$ cat src/rtl/rr_result_load_arbiter.sv
// rtl/rr_result_load_arbiter.sv - round-robin arbiter sharing one load-enabled result register
// Optional build macro RR_ARB_FLUSH_EN adds a synchronous active-high flush input.
module rr_result_load_arbiter #(
  parameter int NUM_REQ     = 4,
  parameter int DATA_W      = 8,
  parameter int HOLD_CYCLES = 2,
  localparam int PTR_W      = (NUM_REQ > 1) ? $clog2(NUM_REQ) : 1
) (
  input  logic                      clk,
  input  logic                      rst_n,
`ifdef RR_ARB_FLUSH_EN
  input  logic                      flush,
`endif
  input  logic [NUM_REQ-1:0]        req,
  input  logic [NUM_REQ*DATA_W-1:0] req_data,
  output logic [NUM_REQ-1:0]        gnt,
  output logic                      mode,
  output logic [DATA_W-1:0]         extra_sum,
  output logic [DATA_W-1:0]         extra_result,
  output logic [PTR_W-1:0]          result_owner,
  output logic                      result_valid,
  output logic                      busy
);

  // Counter only ever holds HOLD_CYCLES-1 down to 0.
  localparam int CNT_W = (HOLD_CYCLES > 1) ? $clog2(HOLD_CYCLES) : 1;
  localparam logic [CNT_W-1:0] HOLD_INIT = (HOLD_CYCLES > 0) ? CNT_W'(HOLD_CYCLES - 1) : '0;
  localparam logic [PTR_W:0] NUM_REQ_W = (PTR_W + 1)'(NUM_REQ);

  typedef enum logic {IDLE, HOLD} state_t;

  state_t              state_q, state_d;
  logic [PTR_W-1:0]    ptr_q, ptr_d;
  logic [CNT_W-1:0]    cnt_q, cnt_d;
  logic [DATA_W-1:0]   result_q, result_d;
  logic [PTR_W-1:0]    owner_q, owner_d;
  logic                valid_q, valid_d;

  logic                flush_w;
  logic                win_found;
  logic [PTR_W-1:0]    win_idx;
  logic [PTR_W:0]      cand;
  logic [PTR_W:0]      ptr_inc;
  logic [PTR_W-1:0]    ptr_next;
  logic                grant_en;

`ifdef RR_ARB_FLUSH_EN
  assign flush_w = flush;
`else
  assign flush_w = 1'b0;
`endif

  // Find the first pending request scanning upward from the pointer, wrapping around.
  always_comb begin
    win_found = 1'b0;
    win_idx   = '0;
    cand      = '0;
    for (int off = 0; off < NUM_REQ; off++) begin
      cand = {1'b0, ptr_q} + (PTR_W + 1)'(off);
      if (cand >= NUM_REQ_W) begin
        cand = cand - NUM_REQ_W;
      end
      if (!win_found && req[cand[PTR_W-1:0]]) begin
        win_found = 1'b1;
        win_idx   = cand[PTR_W-1:0];
      end
    end
  end

  // Pointer moves to the requester just after the winner, modulo NUM_REQ.
  always_comb begin
    ptr_inc = {1'b0, win_idx} + 1'b1;
    if (ptr_inc == NUM_REQ_W) begin
      ptr_inc = '0;
    end
    ptr_next = ptr_inc[PTR_W-1:0];
  end

  // A grant only happens in IDLE, out of reset, with no flush pending.
  assign grant_en = rst_n && (state_q == IDLE) && win_found && !flush_w;

  // One-hot grant and the winner's data presented to the result register.
  always_comb begin
    gnt       = '0;
    extra_sum = '0;
    if (grant_en) begin
      gnt[win_idx] = 1'b1;
      extra_sum    = req_data[win_idx*DATA_W +: DATA_W];
    end
  end

  assign mode         = grant_en;
  assign busy         = (state_q == HOLD);
  assign extra_result = result_q;
  assign result_owner = owner_q;
  assign result_valid = valid_q;

  // Next-state logic: load on grant, then count down the hold window.
  always_comb begin
    state_d  = state_q;
    ptr_d    = ptr_q;
    cnt_d    = cnt_q;
    result_d = result_q;
    owner_d  = owner_q;
    valid_d  = valid_q;
    if (flush_w) begin
      state_d  = IDLE;
      ptr_d    = '0;
      cnt_d    = '0;
      result_d = '0;
      owner_d  = '0;
      valid_d  = 1'b0;
    end else begin
      case (state_q)
        IDLE: begin
          if (win_found) begin
            result_d = extra_sum;
            owner_d  = win_idx;
            valid_d  = 1'b1;
            ptr_d    = ptr_next;
            if (HOLD_CYCLES > 0) begin
              state_d = HOLD;
              cnt_d   = HOLD_INIT;
            end
          end
        end
        HOLD: begin
          if (cnt_q == '0) begin
            state_d = IDLE;
          end else begin
            cnt_d = cnt_q - 1'b1;
          end
        end
      endcase
    end
  end

  // State and result registers with asynchronous clear.
  always_ff @(posedge clk or negedge rst_n) begin
    if (!rst_n) begin
      state_q  <= IDLE;
      ptr_q    <= '0;
      cnt_q    <= '0;
      result_q <= '0;
      owner_q  <= '0;
      valid_q  <= 1'b0;
    end else begin
      state_q  <= state_d;
      ptr_q    <= ptr_d;
      cnt_q    <= cnt_d;
      result_q <= result_d;
      owner_q  <= owner_d;
      valid_q  <= valid_d;
    end
  end

endmodule

$ cat config.mk
export PLATFORM = ihp-sg13g2
export DESIGN_NAME = rr_result_load_arbiter
export DESIGN_NICKNAME = d
export VERILOG_FILES = /design/src/rtl/rr_result_load_arbiter.sv
export SDC_FILE = /design/constraint.sdc
export NUM_CORES = 1
export LEC_CHECK = 0
export CORE_AREA = 18 18 81 84
export CTS_CLUSTER_DIAMETER = 120
export DETAILED_ROUTE_END_ITERATION = 8
export DIE_AREA = 0 0 99 102
export DONT_BUFFER_PORTS = 1
export PLACE_DENSITY_LB_ADDON = 0.15
export RECOVER_POWER = 100
export REMOVE_ABC_BUFFERS = 1
export SYNTH_ARGS = -nofsm -noshare
export SYNTH_HDL_FRONTEND = slang
export SYNTH_SLANG_ARGS = --single-unit
$ cat constraint.sdc
create_clock -name clk -period 1.7 [get_ports clk]
set_input_delay 0.34 -clock clk [delete_from_list [all_inputs] [get_ports clk]]
set_output_delay 0.34 -clock clk [all_outputs]
set_load 0.005 [all_outputs]
Word level (Yosys, flattened, before mapping)
Cells that the tools add are included.
{ "classes": {"addsub": 9, "n_lt_le_gt_ge": 10, "n_eq_ne": 2, "n_shift": 1, "muxes": 31, "bitwise_logic": 1, "n_reduce_logical": 10} }
{ "ops": {"columns": ["cell", "n"], "rows": [
  ["$shiftx A32 B6 Y8", 1],
  ["$mux W2", 9],
  ["$lt A2 B3 Y1 const B", 5],
  ["$mux W1", 13],
  ["$ge A3 B3 Y1 const B", 3],
  ["$bmux W1 S2", 4],
  ["$mux W8", 1],
  ["$sub A2 B1 Y2 const B", 4],
  ["$add A2 B1 Y3 const B", 2],
  ["$add A2 B2 Y3 const B", 2],
  ["$logic_and A1 B1 Y1", 6],
  ["$mux W4", 1],
  ["$pmux W1 S2", 2],
  ["$eq A3 B3 Y1 const B", 1],
  ["$ge A2 B3 Y1 const B", 1],
  ["$logic_not A1 Y1", 3],
  ["$demux W1 S2", 1],
  ["$ge A2 B1 Y1 const B", 1],
  ["$ne A2 B2 Y1 const B", 1],
  ["$reduce_and A2 Y1", 1],
  ["$not A1 Y1", 1],
  ["$sub A1 B1 Y1 const B", 1]
]} }
{ "word_totals": {"ff_bits": 15, "output_inout_bits": 25} }

Longest topological paths before layout
Gate-level depths: netlist (run 1).
{ "logic_depth": {"ltp_word": 19, "ltp_mapped": 7, "depth_no_buf": 5} }

Worst setup path before layout (run 1)
OpenSTA, ideal clock, no wires.
{ "synth_timing": {"kind": "input-to-output", "from": "input req[1]", "to": "output extra_sum[2]", "t_arrival_ns": 1.166, "path_slack_ns": 0.194, "cell_stages": 7, "n_path_buf": 2, "cell_sequence": "inv_4 > a21o_1 > a221oi_1 > buf_8 > buf_16 > mux4_1 > and2_1"} }
{ "synth_via": {"elab_chain_len": 14, "word_cells_on_any_way": 25} }
{ "synth_lines": {"columns": ["element", "line", "source"], "rows": [
  ["start: declaration", "14", "input logic [NUM_REQ-1:0] req,"],
  ["$bmux W1 S2", "63", "if (!win_found && req[cand[PTR_W-1:0]]) begin"],
  ["$mux W1 (not written as such)", "63", null],
  ["$mux W1", "63", null],
  ["$logic_not A1 Y1", "63", null],
  ["$logic_and A1 B1 Y1", "63", null],
  ["$mux W1", "63", null],
  ["$logic_not A1 Y1", "63", null],
  ["$logic_and A1 B1 Y1", "63", null],
  ["$mux W1", "63", null],
  ["$logic_not A1 Y1", "63", null],
  ["$logic_and A1 B1 Y1", "63", null],
  ["$mux W2 / $mux W1 (equally long branches)", "63", null],
  ["$shiftx A32 B6 Y8 / $logic_and A1 B1 Y1 (equally long branches)", "88, 80", null],
  ["$mux W8 (*)", "86", "if (grant_en) begin"],
  ["end: declaration", "18", "output logic [DATA_W-1:0] extra_sum,"]
]} }
Every way passes the cells marked *; elsewhere a longest branch is shown, timed or not. The select of a mux whose other input is x is not followed.

Final worst setup path (run 1)
{ "layout_timing": {"from": "register ptr_q[0]", "to": "output extra_sum[2]"} }
{ "layout_via": {"elab_chain_len": 16, "word_cells_on_any_way": 40} }
{ "layout_lines": {"columns": ["element", "line", "source"], "rows": [
  ["start: declaration", "33", "logic [PTR_W-1:0] ptr_q, ptr_d;"],
  ["start signal: assignment", "149", "ptr_q <= ptr_d;"],
  ["branches (longest 15 deep; another with $add A2 B1 Y3)", null, null],
  ["$mux W8 (*)", "86", null]
]} }
Every way passes the cells marked *. The select of a mux whose other input is x is not followed.

==> metrics.md, run 1 <==
| Metric | Value |
|---|---|
| #FFs+latches synth | 15 |
| Initial antenna violation count | 0 |
| Worst setup SP type | register |
| Most numerous cell in the Yosys netlist | and2_1 |
| Share of cells above drive strength 1 | 13.64% |
| Via density per instance | 6.127 |
| DR pass1 iterations | 4 |
| CP Class | register to primary output |
| Detailed Place HPWL | 2932 um |
| Worst EP required | 1.36 ns |
| Nets | 149 |
| Gr ovfl total | 0 |
| VDD IR max | 2851 uV |
| Final setup viols | 0 |
| Remaining DRCs | 0 |
| Clock buffer depth | 2 |
| WL per Instance | 34.54 um |
| Metal3 wire len | 1678 um |
| Post-Syn Area | 1722 um2 |
| Synth warnings | 1 |
| Area Growth Syn to Fin | 12.96% |
| Synth area leaders | dfrbpq_1 43%, mux4_1 18%, and2_1 8.4% |
| GPL Wtd Cong | 0.5385 |
| Mapped Cells | 86 |
| Post-DRT Antenna Nets | 0 |
| Fin. max-slew vios | 0 |
| Max-fanout violation count | 0 |
| DR vias | 674 |
| Routed Wire Length | 3799 um |
| DIE AREA | 10100 um2 |
| Die Wd | 99 um |
| R2R setup slack | 0.39 ns |
| Netlist cell types | 24 |
| Clock slew at reported path FFs | 0.06 ns |
| Total global-route track usage | 5.361% |
| Clock Latency Late Sink | 0.18 ns |
| Avg Inst Size Synth | 20.02 um2 |
| Clock tree from TritonCTS | done |
| Initial Util | 42.94% |
| RSZ-0062 raised after global routing | true |
| Diode count | 0 |
| Fin crit share | 96.38% |
| Crit-path max FO | 6 |
| H-tree depth | 2 |
| Crit-path slowest cell | dfrbpq_2 |
| PD cells | 802.7 nW/um2 |
| CP peak stage delay | 0.23 ns |
| Root buffer cell | buf_2 |
| Arr. time, crit path | 1.30 ns |
| Top post-synthesis cells by count | 16 x and2_1, 15 x dfrbpq_1, 10 x a21o_1 |
| Top FF cell, synth | dfrbpq_1 |
| Element type at the critical path end | primary output |
| Non-Filler Instances | 110 |
| Placed cell areas | 1736 um2 |
| Placed Cells | 91 |
| Initial drt markers | 50 |
| Leak | 140.2 nW |
| FMAX | 610.4 MHz |
| Final Cell Area | 1945 um2 |
| Post-synthesis sequential area ratio | 42.68% |
| IO buf count | 0 |
| Std-Cell Rows | 17 |
| Total CTS buffers | 5 |
| Hold Violations, Final | 0 |
| Slew HR | 89.11% |
| Cell taking the most area after synthesis | dfrbpq_1 |
| Status | complete, no violations |
| # clock sinks | 15 |
| I/O pins | 63 |
| Min Tclk post-route | 1.638 ns |
| Share of the synthesized area in the top cell type | 42.68% |
| WL Metal2 | 2111 um |
| Pin count of the biggest net entering global routing | 17 |
| First-pass GRT wire length | 5536 um |
| # Max-Cap Violations | 0 |
| Final Skew | 0.006060 ns |
| CTS Hold Bufs | 0 |
| Worst min path class | primary input to async pin |
| Number of global-route vias before repair | 732 |
| Tap cells | 0 |
| Core area | 4010 um2 |
| Die H | 102 um |
| CP cell instances | inv_8, mux2_1, a221oi_1, buf_8, buf_16, mux4_1, and2_1 |
| Slew at the pin with the worst max-slew slack | 0.2732 ns |
| WL Metal4 | 8 um |
-- where the power goes --
part	total (W)	internal, W	switching, W
clock network	0.000142	0.0000599	0.0000819
logic	0.000638	0.000392	0.000245
registers	0.000781	0.000699	0.0000821
total	0.00156	0.00115	0.000409
-- layout by cell type (no fill, tap or decap) --
master,instances
a21o_1,10
a21oi_1,5
a221oi_1,1
and2_1,16
and3_1,2
buf_1,18
buf_16,2
buf_2,7
buf_8,1
dfrbpq_1,13
dfrbpq_2,2
inv_1,4
inv_2,1
inv_4,1
inv_8,1
mux2_1,2
mux4_1,8
nand2_1,3
nand2b_1,2
nor2_1,3
nor3_1,2
nor4_1,1
o21ai_1,3
or2_1,1
xnor2_1,1
-- worst paths after layout --
check | startpoint | end | cells past startpoint
setup / recovery | ptr_q[0] | extra_sum[2] | 7
hold / removal | rst_n | extra_result[3] | 0
min in group clk | cnt_q | cnt_q | 2
max in group asynchronous | rst_n | extra_result[7] | 0
setup reg to reg | ptr_q[0] | extra_result[2] | 8
hold reg to reg | cnt_q | cnt_q | 2
-- logic make-up (layout without fill, tap and decap cells) --
family	Yosys count	in the layout	share of synthesized area, %
AO/OA/AOI/OAI	19	19	12.43
flip-flops	15	15	42.68
buffers and inverters	11	35	8.535
multiplexers	10	10	19.81
XOR/XNOR	1	1	0.8430
AND/OR/NAND/NOR	30	30	15.70
-- repair_timing --
item                       in CTS  in global routing
pin swaps                       1                  2
gates resized for setup         2                  1
setup endpoints to repair       5                  8
setup buffers                   1                 12
-- critical path, delay by kind of cell (launching register included) --
family / cells / cell delay [ns]
muxes: 2 / 0.34
buffers and inverters: 3 / 0.25
DFF: 1 / 0.23
AOI/OAI and AO/OA: 1 / 0.20
and+or+nand+nor: 1 / 0.10
-- final cells by class --
cell class	instances	area [um2]
clock buffers	5	45.36
clock inverters	1	5.443
fillers	238	2065
inverters	6	52.62
multi-input cells	60	840.1
flip-flops and latches	15	738.5
repair buffers	23	263.1
-- through the flow --
stage | setup TNS, ns | util (%) | total power, W | hold slack [ns] | setup WS, ns
finish | 0 | 48.51 | 0.001561 | 0.2505 | 0.06160
global route | -0.02587 | 48.51 | 0.001659 | 0.2243 | -0.01273
CTS | 0 | 45.79 | 0.001512 | 0.2447 | 0.01136
detailed placement | 0 | 43.30 | 0.001327 | 0.2862 | 0.1184
global placement | 0 | 43.30 | 0.001321 | 0.2782 | 0.1215
floorplan | -10.49 | - | 0.001183 | 0.2677 | -0.6402
-- routing by layer --
metal,GRT usage [%],share of wire [%]
Metal2,13.21,56
Metal3,8.658,44
Metal4,0,0.21
Metal5,0,0
-- sequential cells by signal (all words and copies together), names as in the netlist --
register and flops:
extra_result 8, ptr_q 2, result_owner 2, busy 1, cnt_q 1, result_valid 1
(Power assumes the default switching activity.)
==> inputs of run 2 (changes only) <==
- ABC_AREA: not set -> 1
- CORE_AREA: 18 18 81 84 -> not set
- CORE_UTILIZATION: not set -> 45
- DIE_AREA: 0 0 99 102 -> not set
==> metrics.md, run 2 <==
| Metric | Value |
|---|---|
| Mapped Cells | 204 |
| Post-Syn Area | 2390 um2 |
| R2r startpoint | ptr_q[0] |
| Slew HR | 91.73% |
| Final hold slack | 0.2533 ns |
| GPL Wtd Cong | 0.5841 |
| DIE AREA | 11640 um2 |
| Number of global-route vias before repair | 1341 |
| Place WS | -0.02552 ns |
| Total global-route track usage | 6.816% |
| # clock sinks | 15 |
| Slew at the pin with the worst max-slew slack | 0.2073 ns |
| Worst EP required | 1.36 ns |
| Clock buffer depth | 2 |
| # Max-Cap Violations | 0 |
| Remaining DRCs | 0 |
| Element type at the critical path end | primary output |
| Max-fanout violation count | 0 |
| Clock Latency Late Sink | 0.18 ns |
| Fin. max-slew vios | 0 |
| Arr. time, crit path | 1.55 ns |
| Initial antenna violation count | 0 |
| Most frequent cells in the layout | 35 x nand2_1, 29 x nand2_2, 27 x inv_1 |
| Gr ovfl total | 0 |
| I/O pins | 63 |
| Most common cell after layout, fill and taps aside | nand2_1 |
| RSZ-0062 raised after global routing | true |
| H-tree depth | 2 |
| Via density per instance | 5.486 |
| Share of the synthesized area in the top cell type | 30.75% |
| Synth area leaders | dfrbpq_1 31%, nand2_1 14%, nand2_2 8.2% |
| #FFs+latches synth | 15 |
| Top FF cell, synth | dfrbpq_1 |
| Initial Util | 48.45% |
| Post-synthesis sequential area ratio | 30.75% |
| Final Skew | 0.004695 ns |
| Crit-path max FO | 8 |
| Nets | 282 |
| Netlist cell types | 21 |
| Placed Cells | 221 |
| Share of cells above drive strength 1 | 37.86% |
| Fin crit share | 111.4% |
| Area Growth Syn to Fin | 24.37% |
| Std-Cell Rows | 18 |
| Core area | 4932 um2 |
| Worst setup SP type | register |
| Avg Inst Size Synth | 11.71 um2 |
| Setup crit start | ptr_q[0] |
| DR pass1 iterations | 4 |
| Hold Violations, Final | 0 |
| Die Wd | 107.9 um |
| FMAX | 528.0 MHz |
| Pin count of the biggest net entering global routing | 17 |
| WL per Instance | 23.30 um |
| Final worst setup slack | -0.1940 ns |
| Die H | 107.9 um |
| Status | finished, violations left |
| Post-DRT Antenna Nets | 0 |
| Worst min path class | primary input to async pin |
| Root buffer cell | buf_4 |
| Clock tree from TritonCTS | done |
| First-pass GRT wire length | 8604 um |
| Top post-synthesis cells by count | 46 x nand2_1, 34 x inv_1, 21 x nor2_1 |
| IO buf count | 0 |
| Tap cells | 0 |
| Cell taking the most area after synthesis | dfrbpq_1 |
| Diode count | 0 |
| Clock slew at reported path FFs | 0.04 ns |
| Detailed Place HPWL | 4383 um |
| Most numerous cell in the Yosys netlist | nand2_1 |
| Initial drt markers | 74 |
| Synth warnings | 1 |
| CP Class | register to primary output |
| Non-Filler Instances | 243 |
| DR vias | 1333 |
| CTS Hold Bufs | 0 |
| Total CTS buffers | 5 |
| Violated checks | negative setup slack |
| Routed Wire Length | 5663 um |
| Min Tclk post-route | 1.894 ns |
| Final setup viols | 12 |
| Setup Total Neg Slack | -1.710 ns |
| Max reg flops | 8 |
==> run 2: cell count changes after synthesis, sizes merged, moves of 9 or more <==
| cell | before | now |
|---|---|---|
| a21o | 10 | 1 |
| nand3 | 0 | 10 |
| nor3 | 2 | 20 |
| nor2 | 3 | 21 |
| nand2 | 3 | 64 |
| nand2b | 2 | 18 |
| inv | 6 | 39 |
| and2 | 16 | 0 |
==> run 2: routing by layer <==
metal	share of wire (%)	track usage (%)	vias to the layer above	wire length, um
Metal5	0	0	-	0
Metal4	2.0	0	0	115
Metal3	40	9.984	35	2259
Metal2	58	18.30	594	3288
Metal1	-	-	704	-
==> run 2: what timing repair did <==
action / in CTS / in global routing
setup endpoints to repair: 12 / 13
pin swaps: 12 / 20
setup buffers: 8 / 9
resized for setup: 26 / 28
==> run 2: layout make-up <==
class | instances | area [um2]
Clock inverter | 1 | 5.443
Fill cell | 305 | 1960
Inverter | 39 | 250.4
Timing Repair Buffer | 40 | 477.2
Multi-Input combinational cell | 143 | 1430
Clock buffer | 5 | 72.58
Sequential cell | 15 | 736.6
==> run 2: per-stage QoR <==
stage          util [%]  instance area, um2
2_1_floorplan         -                2255
3_3_place_gp      50.66                2498
3_5_place_dp      50.66                2498
4_1_cts           55.22                2723
5_1_grt           60.26                2972
6_report          60.26                2972
==> run 2: worst paths after layout <==
check	depth (start not counted)	slack (ns)	to
max in group asynchronous	0	1.42	cnt_q
min	0	0.25	busy
min reg2reg	1	0.30	result_valid
min in group clk	1	0.30	result_valid
max reg2reg	16	0.07	extra_result[5]
max	13	-0.19	extra_sum[2]
==> run 2: cell families (layout without fill, tap and decap cells) <==
kind of cell / count (synthesis) / after routing / share of synthesized area [%]
DFF: 15 / 15 / 30.75
AOI/OAI and AO/OA: 6 / 6 / 2.430
xor gates and xnor gates: 2 / 2 / 1.215
and+or+nand+nor: 135 / 135 / 50.57
buffers and inverters: 46 / 85 / 15.03
==> run 2: worst max-delay path, cell delays in order (launching register included) <==
cell and delay, ns:
dfrbpq_2 0.19, buf_8 0.09, xnor2_1 0.17, nand2_2 0.08, nand3_1 0.12, buf_1 0.11
nand2_2 0.05, nor2b_2 0.17, buf_2 0.14, nand2b_1 0.07, nand3_1 0.05, nand2_1 0.07
nand2_2 0.04, inv_2 0.03
Power of run 2 is not shown: default switching activity piles up to over one toggle a cycle in this logic, so the estimate is an artifact.
==> inputs of run 3 (changes only) <==
==> constraint.sdc (replaced) <==
create_clock -name clk -period 1.7 [get_ports clk]
set_input_delay 0.34 -clock clk [delete_from_list [all_inputs] [get_ports clk]]
set_output_delay 0.34 -clock clk [all_outputs]
set_load 0.02 [all_outputs]
==> metrics.md, run 3 (synthesized netlist as in run 2, its figures left out) <==
| Metric | Value |
|---|---|
| Total global-route track usage | 6.669% |
| Status | finished, violations left |
| # Max-Cap Violations | 0 |
| Max-fanout violation count | 0 |
| Gr ovfl total | 0 |
| Clock Latency Late Sink | 0.18 ns |
| Pin count of the biggest net entering global routing | 17 |
| Slew HR | 92.37% |
| Placed cell areas | 2473 um2 |
| Root buffer cell | buf_4 |
| Detailed Place HPWL | 4294 um |
| Worst setup SP type | register |
| Diode count | 0 |
| GPL Wtd Cong | 0.5704 |
| Element type at the critical path end | primary output |
| Die H | 107.9 um |
| First-pass GRT wire length | 8344 um |
| H-tree depth | 2 |
| Via density per instance | 5.059 |
| CP peak stage delay | 0.19 ns |
| DIE AREA | 11640 um2 |
| Post-DRT Antenna Nets | 0 |
| Std-Cell Rows | 18 |
| Final Skew | 0.003891 ns |
| Worst EP required | 1.36 ns |
| Tap cells | 0 |
| Setup Total Neg Slack | -1.043 ns |
| Clock buffer depth | 2 |
| CP Class | register to primary output |
| Share of cells above drive strength 1 | 36.33% |
| Hold Violations, Final | 0 |
| FMAX | 545.0 MHz |
| Violated checks | negative setup slack |
| Most frequent cells in the layout | 34 x nand2_1, 30 x nand2_2, 30 x buf_1 |
| Fillers | 285 |
| Max reg flops | 8 |
| Worst min path class | primary input to async pin |
| # clock sinks | 15 |
| Slew at the pin with the worst max-slew slack | 0.1914 ns |
| Most common cell after layout, fill and taps aside | nand2_1 |
| WL per Instance | 21.46 um |
| Crit-path max FO | 8 |
| Final worst setup slack | -0.1348 ns |
| Area Growth Syn to Fin | 26.42% |
| Fin. max-slew vios | 0 |
| IO buf count | 0 |
| Clock tree from TritonCTS | done |
| Final setup viols | 13 |
| Initial Util | 48.45% |
| DR vias | 1295 |
| I/O pins | 63 |
| Core area | 4932 um2 |
| Routed Wire Length | 5493 um |
| Initial drt markers | 73 |
| Worst reg2reg path depth | 18 |
| Nets | 295 |
| Remaining DRCs | 0 |
| RSZ-0062 raised after global routing | true |
| CP cell instances | buf_8, inv_8, nand2_2, nand2_2, nor2_1, nor2_1, nand2_2, nand2_1, nor2_1, nor2b_2, buf_2, nor3_1, nor2_1, nand2_1, nand2_2, inv_4 |
| R2R setup slack | -0.08 ns |
| Final Cell Area | 3021 um2 |
| Crit-path slowest cell | dfrbpq_2 |
| Number of global-route vias before repair | 1334 |
| Min Tclk post-route | 1.835 ns |
| Die Wd | 107.9 um |
| Total CTS buffers | 5 |
| Clock slew at reported path FFs | 0.04 ns |
| Fin crit share | 107.9% |
| Arr. time, crit path | 1.49 ns |
| CTS Hold Bufs | 0 |
| DR pass1 iterations | 4 |
| Initial antenna violation count | 0 |
==> run 3: cell types whose count changed in the layout (fill, tap and decap cells not counted), sizes merged <==
cell,before,now
buf,45,58
==> run 3: path summary, 6_finish.rpt <==
check / from / to
worst max-delay path: ptr_q[0] / extra_sum[2]
worst min-delay path: rst_n / extra_result[1]
worst max register to register: ptr_q[0] / extra_result[3]
worst min register to register: cnt_q / cnt_q
max in group asynchronous: rst_n / extra_result[3]
min in group clk: cnt_q / cnt_q
==> run 3: layout make-up <==
type | count | area [um2] | area share (%)
Clock buffer | 5 | 72.58 | 2.402
Clock inverter | 1 | 5.443 | 0.1802
Inverter | 39 | 281.2 | 9.309
Multi-Input combinational cell | 143 | 1386 | 45.89
Sequential cell | 15 | 736.6 | 24.38
Timing Repair Buffer | 53 | 538.9 | 17.84
==> run 3: critical path: cells and delay by family, from the launching register on <==
| kind | cells | cell delay (ns) |
|---|---|---|
| buffers and inverters | 4 | 0.27 |
| AND/OR/NAND/NOR | 12 | 0.85 |
| flip-flops | 1 | 0.19 |
==> run 3: per-layer routing <==
layer	vias up	track usage (%)	share of wire (%)	wire length, um
Metal5	-	0	0	0
Metal4	0	0	1.9	107
Metal3	22	9.467	38	2065
Metal2	545	18.30	60	3319
Metal1	728	-	-	-
==> run 3: per-stage QoR <==
| step | hold slack (ns) | instances | util [%] | setup WS, ns |
|---|---|---|---|---|
| finish | 0.2532 | 256 | 61.26 | -0.1348 |
| global route | 0.2464 | 256 | 61.26 | -0.2537 |
| CTS | 0.2540 | 254 | 58.87 | -0.09568 |
| detailed placement | 0.2910 | 222 | 50.15 | -0.02277 |
| global placement | 0.2837 | 222 | 50.15 | -0.02194 |
| floorplan | 0.2742 | 197 | - | -0.01090 |
==> run 3: timing repair <==
action	4_1_cts	5_1_grt
setup buffers	26	8
setup endpoints to repair	13	16
pin swaps	13	7
resized for setup	45	16
Power of run 3 is left out for the same reason.
